**src/rtl/alu_input_sequencer.sv**
```systemverilog
// Steps Enter/Undo button presses through A -> B -> opcode -> result, emitting one-cycle load strobes.
// Latency: press stable from cycle 0 gives strobe in cycle DEBOUNCE_CYCLES+3; no backpressure, strobes are fire-and-forget.
module alu_input_sequencer #(
    parameter int DEBOUNCE_CYCLES = 500000
) (
    input  logic       clk,
    input  logic       reset,
    input  logic       enter,
    input  logic       undo,
    output logic       load_A,
    output logic       load_B,
    output logic       load_Op,
    output logic       updateRes,
    output logic       display_sel,
    output logic [3:0] state_leds
);

    localparam int CW = $clog2(DEBOUNCE_CYCLES + 1);
    localparam logic [CW-1:0] CNT_LAST = CW'(DEBOUNCE_CYCLES - 1);

    typedef enum logic [1:0] {
        S_WAIT_A  = 2'd0,
        S_WAIT_B  = 2'd1,
        S_WAIT_OP = 2'd2,
        S_SHOW    = 2'd3
    } state_t;

    // Index 0 is Enter, index 1 is Undo.
    logic [1:0]    btn_raw;
    logic [1:0]    sync1_q, sync1_d;
    logic [1:0]    sync2_q, sync2_d;
    logic [1:0]    deb_q, deb_d;
    logic [1:0]    prev_q, prev_d;
    logic [CW-1:0] cnt_q [2];
    logic [CW-1:0] cnt_d [2];
    logic [1:0]    press;
    logic          enter_p;
    logic          undo_p;

    state_t        state_q, state_d;
    logic          load_a_q, load_a_d;
    logic          load_b_q, load_b_d;
    logic          load_op_q, load_op_d;
    logic          update_res_q, update_res_d;
    logic          display_sel_q, display_sel_d;
    logic [3:0]    state_leds_q, state_leds_d;

    assign btn_raw = {undo, enter};

    always_comb begin
        for (int i = 0; i < 2; i++) begin
            sync1_d[i] = btn_raw[i];
            sync2_d[i] = sync1_q[i];
            prev_d[i]  = deb_q[i];
            deb_d[i]   = deb_q[i];
            cnt_d[i]   = '0;
            // Counter only runs while the synced level disagrees; any agreeing sample restarts it.
            if (sync2_q[i] != deb_q[i]) begin
                if (cnt_q[i] == CNT_LAST) begin
                    deb_d[i] = sync2_q[i];
                end else begin
                    cnt_d[i] = cnt_q[i] + 1'b1;
                end
            end
        end
    end

    always_ff @(posedge clk or negedge reset) begin
        if (!reset) begin
            sync1_q <= '0;
            sync2_q <= '0;
            deb_q   <= '0;
            prev_q  <= '0;
            cnt_q   <= '{default: '0};
        end else begin
            sync1_q <= sync1_d;
            sync2_q <= sync2_d;
            deb_q   <= deb_d;
            prev_q  <= prev_d;
            cnt_q   <= cnt_d;
        end
    end

    assign press   = deb_q & ~prev_q;
    assign enter_p = press[0];
    assign undo_p  = press[1];

    always_comb begin
        state_d      = state_q;
        load_a_d     = 1'b0;
        load_b_d     = 1'b0;
        load_op_d    = 1'b0;
        // Result is captured one cycle after the opcode so the ALU output has settled.
        update_res_d = load_op_q;
        if (enter_p && !undo_p) begin
            unique case (state_q)
                S_WAIT_A:  begin state_d = S_WAIT_B;  load_a_d  = 1'b1; end
                S_WAIT_B:  begin state_d = S_WAIT_OP; load_b_d  = 1'b1; end
                S_WAIT_OP: begin state_d = S_SHOW;    load_op_d = 1'b1; end
                S_SHOW:    state_d = S_WAIT_A;
            endcase
        end else if (undo_p && !enter_p) begin
            unique case (state_q)
                S_WAIT_A:  state_d = S_WAIT_A;
                S_WAIT_B:  state_d = S_WAIT_A;
                S_WAIT_OP: state_d = S_WAIT_B;
                S_SHOW:    state_d = S_WAIT_OP;
            endcase
        end
        display_sel_d = (state_d == S_SHOW);
        unique case (state_d)
            S_WAIT_A:  state_leds_d = 4'b0001;
            S_WAIT_B:  state_leds_d = 4'b0010;
            S_WAIT_OP: state_leds_d = 4'b0100;
            S_SHOW:    state_leds_d = 4'b1000;
        endcase
    end

    always_ff @(posedge clk or negedge reset) begin
        if (!reset) begin
            state_q       <= S_WAIT_A;
            load_a_q      <= 1'b0;
            load_b_q      <= 1'b0;
            load_op_q     <= 1'b0;
            update_res_q  <= 1'b0;
            display_sel_q <= 1'b0;
            state_leds_q  <= 4'b0001;
        end else begin
            state_q       <= state_d;
            load_a_q      <= load_a_d;
            load_b_q      <= load_b_d;
            load_op_q     <= load_op_d;
            update_res_q  <= update_res_d;
            display_sel_q <= display_sel_d;
            state_leds_q  <= state_leds_d;
        end
    end

    assign load_A      = load_a_q;
    assign load_B      = load_b_q;
    assign load_Op     = load_op_q;
    assign updateRes   = update_res_q;
    assign display_sel = display_sel_q;
    assign state_leds  = state_leds_q;

endmodule

```
**config.mk**
```make
export PLATFORM = ihp-sg13g2
export DESIGN_NAME = alu_input_sequencer
export DESIGN_NICKNAME = d
export VERILOG_FILES = /design/src/rtl/alu_input_sequencer.sv
export SDC_FILE = /design/constraint.sdc
export NUM_CORES = 1
export LEC_CHECK = 0
export ABC_CLOCK_PERIOD_IN_PS = 3200
export BUFFER_PORTS_ARGS = -buffer_cell sg13g2_buf_2
export CORE_MARGIN = 22
export CORE_UTILIZATION = 35
export DETAILED_ROUTE_END_ITERATION = 16
export PLACE_DENSITY = 0.56
export SLEW_MARGIN = 20
export SYNTH_ARGS = -nofsm -noshare
export SYNTH_HDL_FRONTEND = slang
export SYNTH_SLANG_ARGS = --single-unit
```
**constraint.sdc**
```tcl
create_clock -name clk -period 3.2 [get_ports clk]
set_clock_uncertainty 0.2 [all_clocks]
set_input_delay 0.32 -clock clk [delete_from_list [all_inputs] [get_ports clk]]
set_output_delay 0.32 -clock clk [all_outputs]
set_load 0.02 [all_outputs]
```
==> results of run 1 <==
cell usage in the layout, fill, tap and decap left out, types with 12 or more instances in the layout:
| master | netlist | layout |
|---|---|---|
| xnor2_1 | 21 | 21 |
| buf_1 | 6 | 13 |
| inv_1 | 12 | 12 |
| buf_2 | 0 | 12 |
| dfrbpq_1 | 56 | 56 |
| nand4_1 | 14 | 14 |
| nor4_1 | 12 | 12 |
| nand2_1 | 12 | 12 |
| nor2_1 | 43 | 43 |
cell type report:
| type | instances | area, µm² | area share (%) |
|---|---|---|---|
| Clock buffer | 9 | 130.6 | 2.571 |
| Inverter | 12 | 65.32 | 1.285 |
| Multi-Input combinational cell | 177 | 1874 | 36.88 |
| Sequential cell | 56 | 2743 | 53.98 |
| Timing Repair Buffer | 29 | 268.5 | 5.284 |
per-stage QoR:
step	instances	area, µm²	utilization, %	hold WS [ns]
finish	283	5082	38.58	0.009887
global route	283	5082	38.58	0.02232
CTS	283	5082	38.58	0.01352
detailed placement	270	4886	37.09	-0.01496
global placement	270	4886	37.09	-0.01567
floorplan	252	4741	-	-0.01642
state kept, by name (all words and copies together) (netlist names), 2 cells and up:
name,cells
state_leds,3
prev_q,2
deb_q,2
cnt_q,38
sync2_q,2
state_q,2
sync1_q,2
critical path: cells and delay by family (launching register included):
kind	cells	cell delay (ns)
multiplexers	1	0.23
flip-flops	1	0.26
AND/OR/NAND/NOR	3	0.74
power breakdown:
part | internal (mW) | total, mW | switching [mW]
Combinational | 0.00930 | 0.0249 | 0.0156
Sequential | 0.950 | 0.955 | 0.00525
Clock | 0.104 | 0.238 | 0.134
per-layer routing:
layer	global-route usage, %	vias to the layer above	share of wire (%)
Metal5	0	-	0
Metal2	8.432	799	51
Metal3	6.033	9	48
Metal4	0	0	1.0
Metal1	-	978	-
synth_stat cells:
master | number | share of area (%)
inv_1 | 12 | 1.4
nor4_1 | 12 | 2.8
xnor2_1 | 21 | 6.4
and4_1 | 3 | 0.92
nor3_1 | 11 | 2.1
buf_1 | 6 | 0.92
buf_4 | 1 | 0.31
or3_1 | 2 | 0.54
mux2_2 | 1 | 0.42
nor2_1 | 43 | 6.6
nand2_1 | 12 | 1.8
xor2_1 | 11 | 3.4
nor4_2 | 3 | 1.4
or4_1 | 1 | 0.31
nand3_1 | 11 | 2.1
o21ai_1 | 4 | 0.77
and3_1 | 5 | 1.3
or2_1 | 1 | 0.19
nor2b_1 | 4 | 0.77
a21oi_1 | 6 | 1.1
nand2b_1 | 2 | 0.38
a21o_1 | 1 | 0.27
nand3b_1 | 1 | 0.27
mux2_1 | 4 | 1.5
nand2_2 | 1 | 0.23
a221oi_1 | 1 | 0.31
and2_1 | 2 | 0.38
dfrbpq_1 | 56 | 58
nand4_1 | 14 | 3.2
cells by family (layout without fill, tap and decap cells):
family | count (synthesis) | count (layout)
AND/OR/NAND/NOR | 128 | 128
flip-flops | 56 | 56
buffers and inverters | 19 | 50
XOR/XNOR | 32 | 32
AO/OA/AOI/OAI | 12 | 12
multiplexers | 5 | 5
path summary, 6_finish.rpt:
path,start,to,slack (ns)
hold reg to reg,load_Op,updateRes,0.01
setup reg to reg,cnt_q[23],cnt_q[35],1.64
min in group asynchronous,reset,cnt_q[7],0.10
hold / removal,load_Op,updateRes,0.01
setup / recovery,cnt_q[23],cnt_q[35],1.64
max in group asynchronous,reset,cnt_q[31],1.93
what timing repair did:
| item | CTS | global route |
|---|---|---|
| resized for setup | 0 | 0 |
| hold buffers | 4 | 0 |
| setup buffers | 0 | 0 |
| endpoints found under the hold margin | 4 | 0 |
==> results.json, run 1 <==
{
  "cp.required_ns": 3.09,
  "nWellTaps": 0,
  "wl_per_cell_um": 21.77,
  "grt_max_degree": 9,
  "drv_fanout": 0,
  "worstRegToRegCells": 4,
  "cp_slowest_cell": "nand4_1",
  "yosysUniqueCellTypes": 29,
  "synth_comb_area_leader": "simple AND/OR/NAND/NOR gates",
  "die_h_um": 160.4,
  "antenna_found_initial": 0,
  "syn_nets": 256,
  "cts_sinks": 56,
  "metal2_length_um": 3154,
  "cts_root_buffer": "buf_4",
  "status": "completed",
  "die_area_mm2": 0.02572,
  "ys_ff_latch": 56,
  "rows": 30,
  "drv_slew": 0,
  "fin_crit_sh_pct": 48.81,
  "holdCritPathClass": "reg2reg",
  "power_mw": 1.218,
  "fmax_mhz": 640.2,
  "clkLatencyLatePin_ns": 0.23,
  "peakVddDrop_mv": 1.839,
  "hold_viol_final": 0,
  "ios": 13,
  "power.leakage_nw": 522.4,
  "route.vias.total": 1786,
  "coreArea_mm2": 0.01317,
  "hpwlAfterDp_um": 4471,
  "grt_pass1_wl_um": 10640,
  "setup-tns-final_ns": 0,
  "place_congestion": 0.4846,
  "fp.dieW_um": 160.4,
  "h-tree-depth": 3,
  "place_ws_ns": 1.644,
  "cp_max_fo": 7,
  "critPathMaxStageDelay_ns": 0.34,
  "totalWireLength_um": 6160,
  "grt_pass1_vias": 1911,
  "p_per_area_mw_per_mm2": 239.7,
  "ys_seq_area_share_pct": 57.86,
  "drive_gt1_share_pct": 9.187,
  "metal3_wirelength_um": 2943,
  "viasPerCell": 6.311,
  "drcViolationCount": 0,
  "finalSetupViolations": 0,
  "rsz0062_at_grt": "false",
  "maxCapViolCount": 0,
  "synth_compound_area_share_pct": 2.488,
  "ys_warn_count": 1,
  "crit_type": "reg2reg",
  "crit_chain": "nand4_1 > nor4_2 > mux2_2 > nor4_1",
  "min_period_ns": 1.562,
  "tightest_slew_ns": 0.3644,
  "end_kind": "register",
  "synth_xor_area_share_pct": 9.797,
  "n_antenna_cell": 0,
  "syn_area_mm2": 0.004741,
  "synth_mux_area_share_pct": 1.952,
  "dr.pass1.iters": 4,
  "io_buffers": 12,
  "hold_depth": 0,
  "clkSlewWorstSetupHoldPaths_ns": 0.05,
  "fill_cells": 822,
  "syn_inst": 252,
  "relSlewSlack_pct": 85.47,
  "numCtsBuffers": 9,
  "synthSimpleGateAreaFrac_pct": 25.30,
  "cp-start-kind": "register",
  "cts_tree": "built",
  "grt_overflow": 0,
  "clockBufferDepth": 2,
  "arrival_ns": 1.45,
  "drtIter0Drc": 56,
  "grt.total_usage_pct": 3.551,
  "setup_slack_ns": 1.638,
  "syn2layout_area_growth_pct": 7.195,
  "nNetsFinal": 289,
  "wl_metal4_um": 62,
  "start_util_pct": 35.99,
  "syn-mean-instance-area_um2": 18.81,
  "final_antenna_net_count": 0
}
(Power assumes the default switching activity.)
==> run 2, diff against run 1 <==
--- a/config.mk
+++ b/config.mk
@@ -5,12 +5,12 @@
 export SDC_FILE = /design/constraint.sdc
 export NUM_CORES = 1
 export LEC_CHECK = 0
-export ABC_CLOCK_PERIOD_IN_PS = 3200
+export ABC_CLOCK_PERIOD_IN_PS = 1280
 export BUFFER_PORTS_ARGS = -buffer_cell sg13g2_buf_2
 export CORE_MARGIN = 22
 export CORE_UTILIZATION = 35
 export DETAILED_ROUTE_END_ITERATION = 16
-export PLACE_DENSITY = 0.56
+export PLACE_DENSITY = 0.58
 export SLEW_MARGIN = 20
 export SYNTH_ARGS = -nofsm -noshare
 export SYNTH_HDL_FRONTEND = slang
==> constraint.sdc (replaced) <==
create_clock -name clk -period 1.28 [get_ports clk]
set_clock_uncertainty 0.2 [all_clocks]
set_input_delay 0.128 -clock clk [delete_from_list [all_inputs] [get_ports clk]]
set_output_delay 0.128 -clock clk [all_outputs]
set_load 0.02 [all_outputs]
==> run 2 against run 1 <==
Flip-flop and latch count unchanged. Routed wire length increased by 9.3%. Register-to-register slack got worse by 1.6 ns. Final cell count increased by 20%. Clock power rose to 2.9 times the previous value. Sequential share of layout area shrank 4.5 points. Worst setup slack worse by 1.6 ns. First-iteration DRC count increased by 20%. Non-clock buffer count up 49. Core utilization grew 3.9 points. Via count is 8.8% higher. Critical endpoint is now cnt_q[33].
==> results.json, run 2 (same netlist as run 1, synthesis figures left out) <==
{
  "status": "completed",
  "tightest_slew_ns": 0.2569,
  "largest_register": "cnt_q",
  "hold_viol_final": 0,
  "dr.pass1.iters": 4,
  "power.leakage_nw": 495.9,
  "clkSlewWorstSetupHoldPaths_ns": 0.05,
  "cts_root_buffer": "buf_4",
  "h-tree-depth": 3,
  "crit_start": "cnt_q[21]",
  "place_congestion": 0.4874,
  "power_mw": 3.158,
  "rsz0062_at_grt": "true",
  "drcViolationCount": 0,
  "fin_hold_ws_ns": 0.01000,
  "internal_power_mw": 2.729,
  "numCtsBuffers": 9,
  "final_antenna_net_count": 0,
  "r2r_start": "cnt_q[21]",
  "p_per_area_mw_per_mm2": 563.9,
  "drive_gt1_share_pct": 17.99,
  "n_antenna_cell": 0,
  "grt_overflow": 0,
  "most-common-layout-cells": "buf_1, nor2_1, dfrbpq_1",
  "clockBufferDepth": 2,
  "cts_tree": "built",
  "fp.dieW_um": 160.4,
  "syn2layout_area_growth_pct": 18.10,
  "totalWireLength_um": 6732,
  "cts_sinks": 56,
  "min_period_ns": 1.228,
  "drv_fanout": 0,
  "arrival_ns": 1.15,
  "nWellTaps": 0,
  "peakVddDrop_mv": 7.831,
  "clkLatencyLatePin_ns": 0.24,
  "maxCapViolCount": 0,
  "grt_pass1_vias": 2008,
  "io_buffers": 12,
  "clkPwrFrac_pct": 22.0,
  "cp-start-kind": "register",
  "crit_type": "reg2reg",
  "final_util_pct": 42.51,
  "regArea_mm2": 0.002769,
  "antenna_found_initial": 0,
  "layout_commonest_cell": "buf_1",
  "hold_start": "sync1_q[0]",
  "power_frac_comb_pct": 2.4,
  "grt.total_usage_pct": 3.758,
  "route.vias.total": 1943,
  "pwr-share-seq_pct": 75.6,
  "ios": 13,
  "fin_crit_sh_pct": 95.93,
  "setup_slack_ns": 0.05207,
  "viasPerCell": 5.732,
  "grt_max_degree": 9,
  "coreArea_mm2": 0.01317,
  "end_kind": "register",
  "die_h_um": 160.4,
  "die_area_mm2": 0.02572,
  "hpwlAfterDp_um": 4938,
  "drtIter0Drc": 67,
  "cp_max_fo": 4,
  "multi_input_area_mm2": 0.001925,
  "placed_cells": 306,
  "fill_cells": 799,
  "relSlewSlack_pct": 89.75,
  "place_ws_ns": 0.005471,
  "fin_cells": 339,
  "cp.required_ns": 1.20,
  "switching_share_pct": 13.57,
  "drv_slew": 0,
  "fmax_mhz": 814.4,
  "nNetsFinal": 338,
  "largest_register_ffs": 38,
  "holdCritPathClass": "reg2reg",
  "finalSetupViolations": 0,
  "wl_per_cell_um": 19.86,
  "grt_pass1_wl_um": 11160,
  "start_util_pct": 35.99,
  "rows": 30,
  "power.switching_mw": 0.4285
}
[run 2: changes by cell type in the layout (fill, tap and decap cells not counted), sizes merged]
cell,before,now
buf,34,90
[run 2: repair_timing]
action / CTS / global route
setup endpoints to repair: 1 / 18
resized for setup: 0 / 17
endpoints found under the hold margin: 6 / 0
pin swaps: 1 / 12
hold buffers: 4 / 0
setup buffers: 1 / 12
[run 2: critical path: stages (launching register included)]
cell and delay [ns]:
dfrbpq_2 0.21, nand4_1 0.12, buf_2 0.13, nor4_2 0.15, and3_1 0.15, mux2_1 0.16
[run 2: final timing paths]
kind,slack (ns),to,cells after the start
worst max-delay path,0.05,cnt_q[33],5
worst min-delay path,0.01,sync2_q[0],0
worst max register to register,0.05,cnt_q[33],5
worst min register to register,0.01,sync2_q[0],0
max in group asynchronous,0.25,cnt_q[31],4
min in group asynchronous,0.28,cnt_q[2],2
[run 2: power by group through the flow]
stage / combinational [mW] / clock, mW / sequential, mW
CTS: 0.0767 / 0.721 / 2.38
detailed placement: 0.0682 / 0 / 2.42
global placement: 0.0679 / 0 / 2.42
floorplan: 0.0218 / 0 / 2.42
finish: 0.0774 / 0.694 / 2.39
global route: 0.0869 / 0.789 / 2.38
[run 2: layout make-up]
| class | count | share of cell area (%) |
|---|---|---|
| Inverter | 12 | 1.167 |
| Sequential cell | 56 | 49.45 |
| Timing Repair Buffer | 78 | 11.76 |
| Clock buffer | 16 | 3.240 |
| Multi-Input combinational cell | 177 | 34.38 |
[run 2: metal layers]
layer   routed length (µm)  up-vias  GRT usage (%)
Metal5                   0        -              0
Metal3                3085       20          5.912
Metal2                3579      841          9.548
Metal4                  67        0              0
Metal1                   -     1082              -
[run 2: stage by stage]
step | area, µm² | TNS [ns]
global placement | 5189 | 0
CTS | 5445 | 0
floorplan | 4772 | -0.07896
finish | 5599 | 0
detailed placement | 5189 | 0
global route | 5599 | -0.1624
==> run 3, diff against run 2 <==
--- a/config.mk
+++ b/config.mk
@@ -7,10 +7,12 @@
 export LEC_CHECK = 0
 export ABC_CLOCK_PERIOD_IN_PS = 1280
 export BUFFER_PORTS_ARGS = -buffer_cell sg13g2_buf_2
+export CELL_PAD_IN_SITES_DETAIL_PLACEMENT = 0
+export CELL_PAD_IN_SITES_GLOBAL_PLACEMENT = 2
 export CORE_MARGIN = 22
-export CORE_UTILIZATION = 35
+export CORE_UTILIZATION = 38
 export DETAILED_ROUTE_END_ITERATION = 16
-export PLACE_DENSITY = 0.58
+export PLACE_DENSITY = 0.81
 export SLEW_MARGIN = 20
 export SYNTH_ARGS = -nofsm -noshare
 export SYNTH_HDL_FRONTEND = slang
==> run 3 against run 2 <==
Clock power hardly changed. Design area is 2.4% higher. Worst hold slack worse by 0.0062 ns.
==> results.json, run 3 (same netlist as run 1, synthesis figures left out) <==
{
  "drcViolationCount": 0,
  "maxCapViolCount": 0,
  "drive_gt1_share_pct": 16.91,
  "power_mw": 3.161,
  "drtIter0Drc": 56,
  "clkSlewWorstSetupHoldPaths_ns": 0.06,
  "ios": 13,
  "end_kind": "register",
  "min_period_ns": 1.257,
  "n_antenna_cell": 0,
  "h-tree-depth": 3,
  "cts_tree": "built",
  "holdCritPathClass": "reg2reg",
  "r2r_start": "cnt_q[19]",
  "totalWireLength_um": 7192,
  "arrival_ns": 1.19,
  "final_util_pct": 46.97,
  "regArea_mm2": 0.002760,
  "cp-start-kind": "register",
  "grt_pass1_vias": 2159,
  "p_per_area_mw_per_mm2": 551.3,
  "rsz0062_at_grt": "true",
  "rrSetupSlack_ns": 0.02,
  "coreArea_mm2": 0.01221,
  "tightest_slew_ns": 0.2534,
  "hold_depth": 0,
  "grt_max_degree": 9,
  "clockBufferDepth": 2,
  "drv_slew": 0,
  "syn2layout_area_growth_pct": 20.93,
  "grt_pass1_wl_um": 12060,
  "viasPerCell": 5.673,
  "nWellTaps": 0,
  "fill_cells": 741,
  "layout_commonest_cell": "buf_1",
  "worstRegToRegCells": 6,
  "fmax_mhz": 795.5,
  "place_congestion": 0.4771,
  "status": "completed",
  "final_antenna_net_count": 0,
  "die_h_um": 155.7,
  "die_area_mm2": 0.02424,
  "cp.required_ns": 1.21,
  "finalSetupViolations": 0,
  "relSlewSlack_pct": 89.89,
  "hold_start": "sync1_q[1]",
  "crit_type": "reg2reg",
  "largest_register": "cnt_q",
  "largest_register_ffs": 38,
  "antenna_found_initial": 0,
  "drv_fanout": 0,
  "fp.dieW_um": 155.7,
  "cts_root_buffer": "buf_4",
  "fin_area_mm2": 0.005734,
  "route.vias.total": 1980,
  "postPlaceCellArea_mm2": 0.005255,
  "start_util_pct": 38.84,
  "grt.total_usage_pct": 4.314,
  "cts_sinks": 56,
  "grt_overflow": 0,
  "most-common-layout-cells": "buf_1, dfrbpq_1, nor2_1",
  "multi_input_area_mm2": 0.001980,
  "setup-tns-final_ns": 0,
  "holdPathEnd": "sync2_q[1]",
  "wl_per_cell_um": 20.61,
  "hold_viol_final": 0,
  "r2r_end": "cnt_q[33]",
  "nNetsFinal": 348,
  "clkLatencyLatePin_ns": 0.24,
  "peakVddDrop_mv": 4.147,
  "fin_crit_sh_pct": 98.21,
  "io_buffers": 12,
  "rows": 29,
  "hpwlAfterDp_um": 5118,
  "numCtsBuffers": 9,
  "power.leakage_nw": 422.5,
  "dr.pass1.iters": 4,
  "cp_max_fo": 3
}
==> run 3: final cells by class <==
cell class              count  share of cell area (%)
multi-input cells         177                   34.53
repair buffers             88                   13.04
clock buffers              16                   3.165
inverters                  12                   1.139
flip-flops and latches     56                   48.13
==> run 3: where the power goes <==
part	internal (mW)	switching (mW)
Combinational	0.0342	0.0506
Sequential	2.38	0.00881
Clock	0.321	0.370
==> run 3: per-layer routing <==
metal	track usage [%]	vias up	share of wire, %	routed length, µm
Metal5	0	-	0	0
Metal4	0	0	0.49	35
Metal3	6.914	6	45	3238
Metal2	10.80	869	54	3918
Metal1	-	1105	-	-
==> run 3: through the flow <==
step | setup slack, ns | hold slack [ns] | std cells
after floorplan | -0.05914 | -0.03977 | 252
after CTS | 0.001649 | 0.007697 | 339
after global routing | -0.05097 | 0.01320 | 349
after detailed placement | 0.001395 | -0.01523 | 315
final | 0.02289 | 0.003831 | 349
after global placement | -0.01331 | -0.01437 | 315
==> run 3: critical path: stages (launching register included) <==
cell and delay, ns:
dfrbpq_2 0.20, nand4_1 0.12, buf_2 0.12, buf_2 0.08, nor4_2 0.11, and3_1 0.16
mux2_1 0.15
==> run 3: repair_timing <==
item                       in CTS  in global routing
hold buffers                    4                  0
hold endpoints to repair        4                  0
setup endpoints to repair       5                 21
pin swaps                       3                 16
setup buffers                   4                 10
resized for setup               5                 20
==> run 3: worst max path at each step <==
| stage | from | end | depth (start not counted) |
|---|---|---|---|
| finish | cnt_q[19] | cnt_q[33] | 6 |
| global route | cnt_q[21] | cnt_q[33] | 6 |
| CTS | cnt_q[22] | cnt_q[36] | 6 |
| detailed placement | cnt_q[22] | cnt_q[36] | 6 |
| global placement | cnt_q[2] | cnt_q[14] | 6 |
| floorplan | cnt_q[23] | cnt_q[35] | 4 |
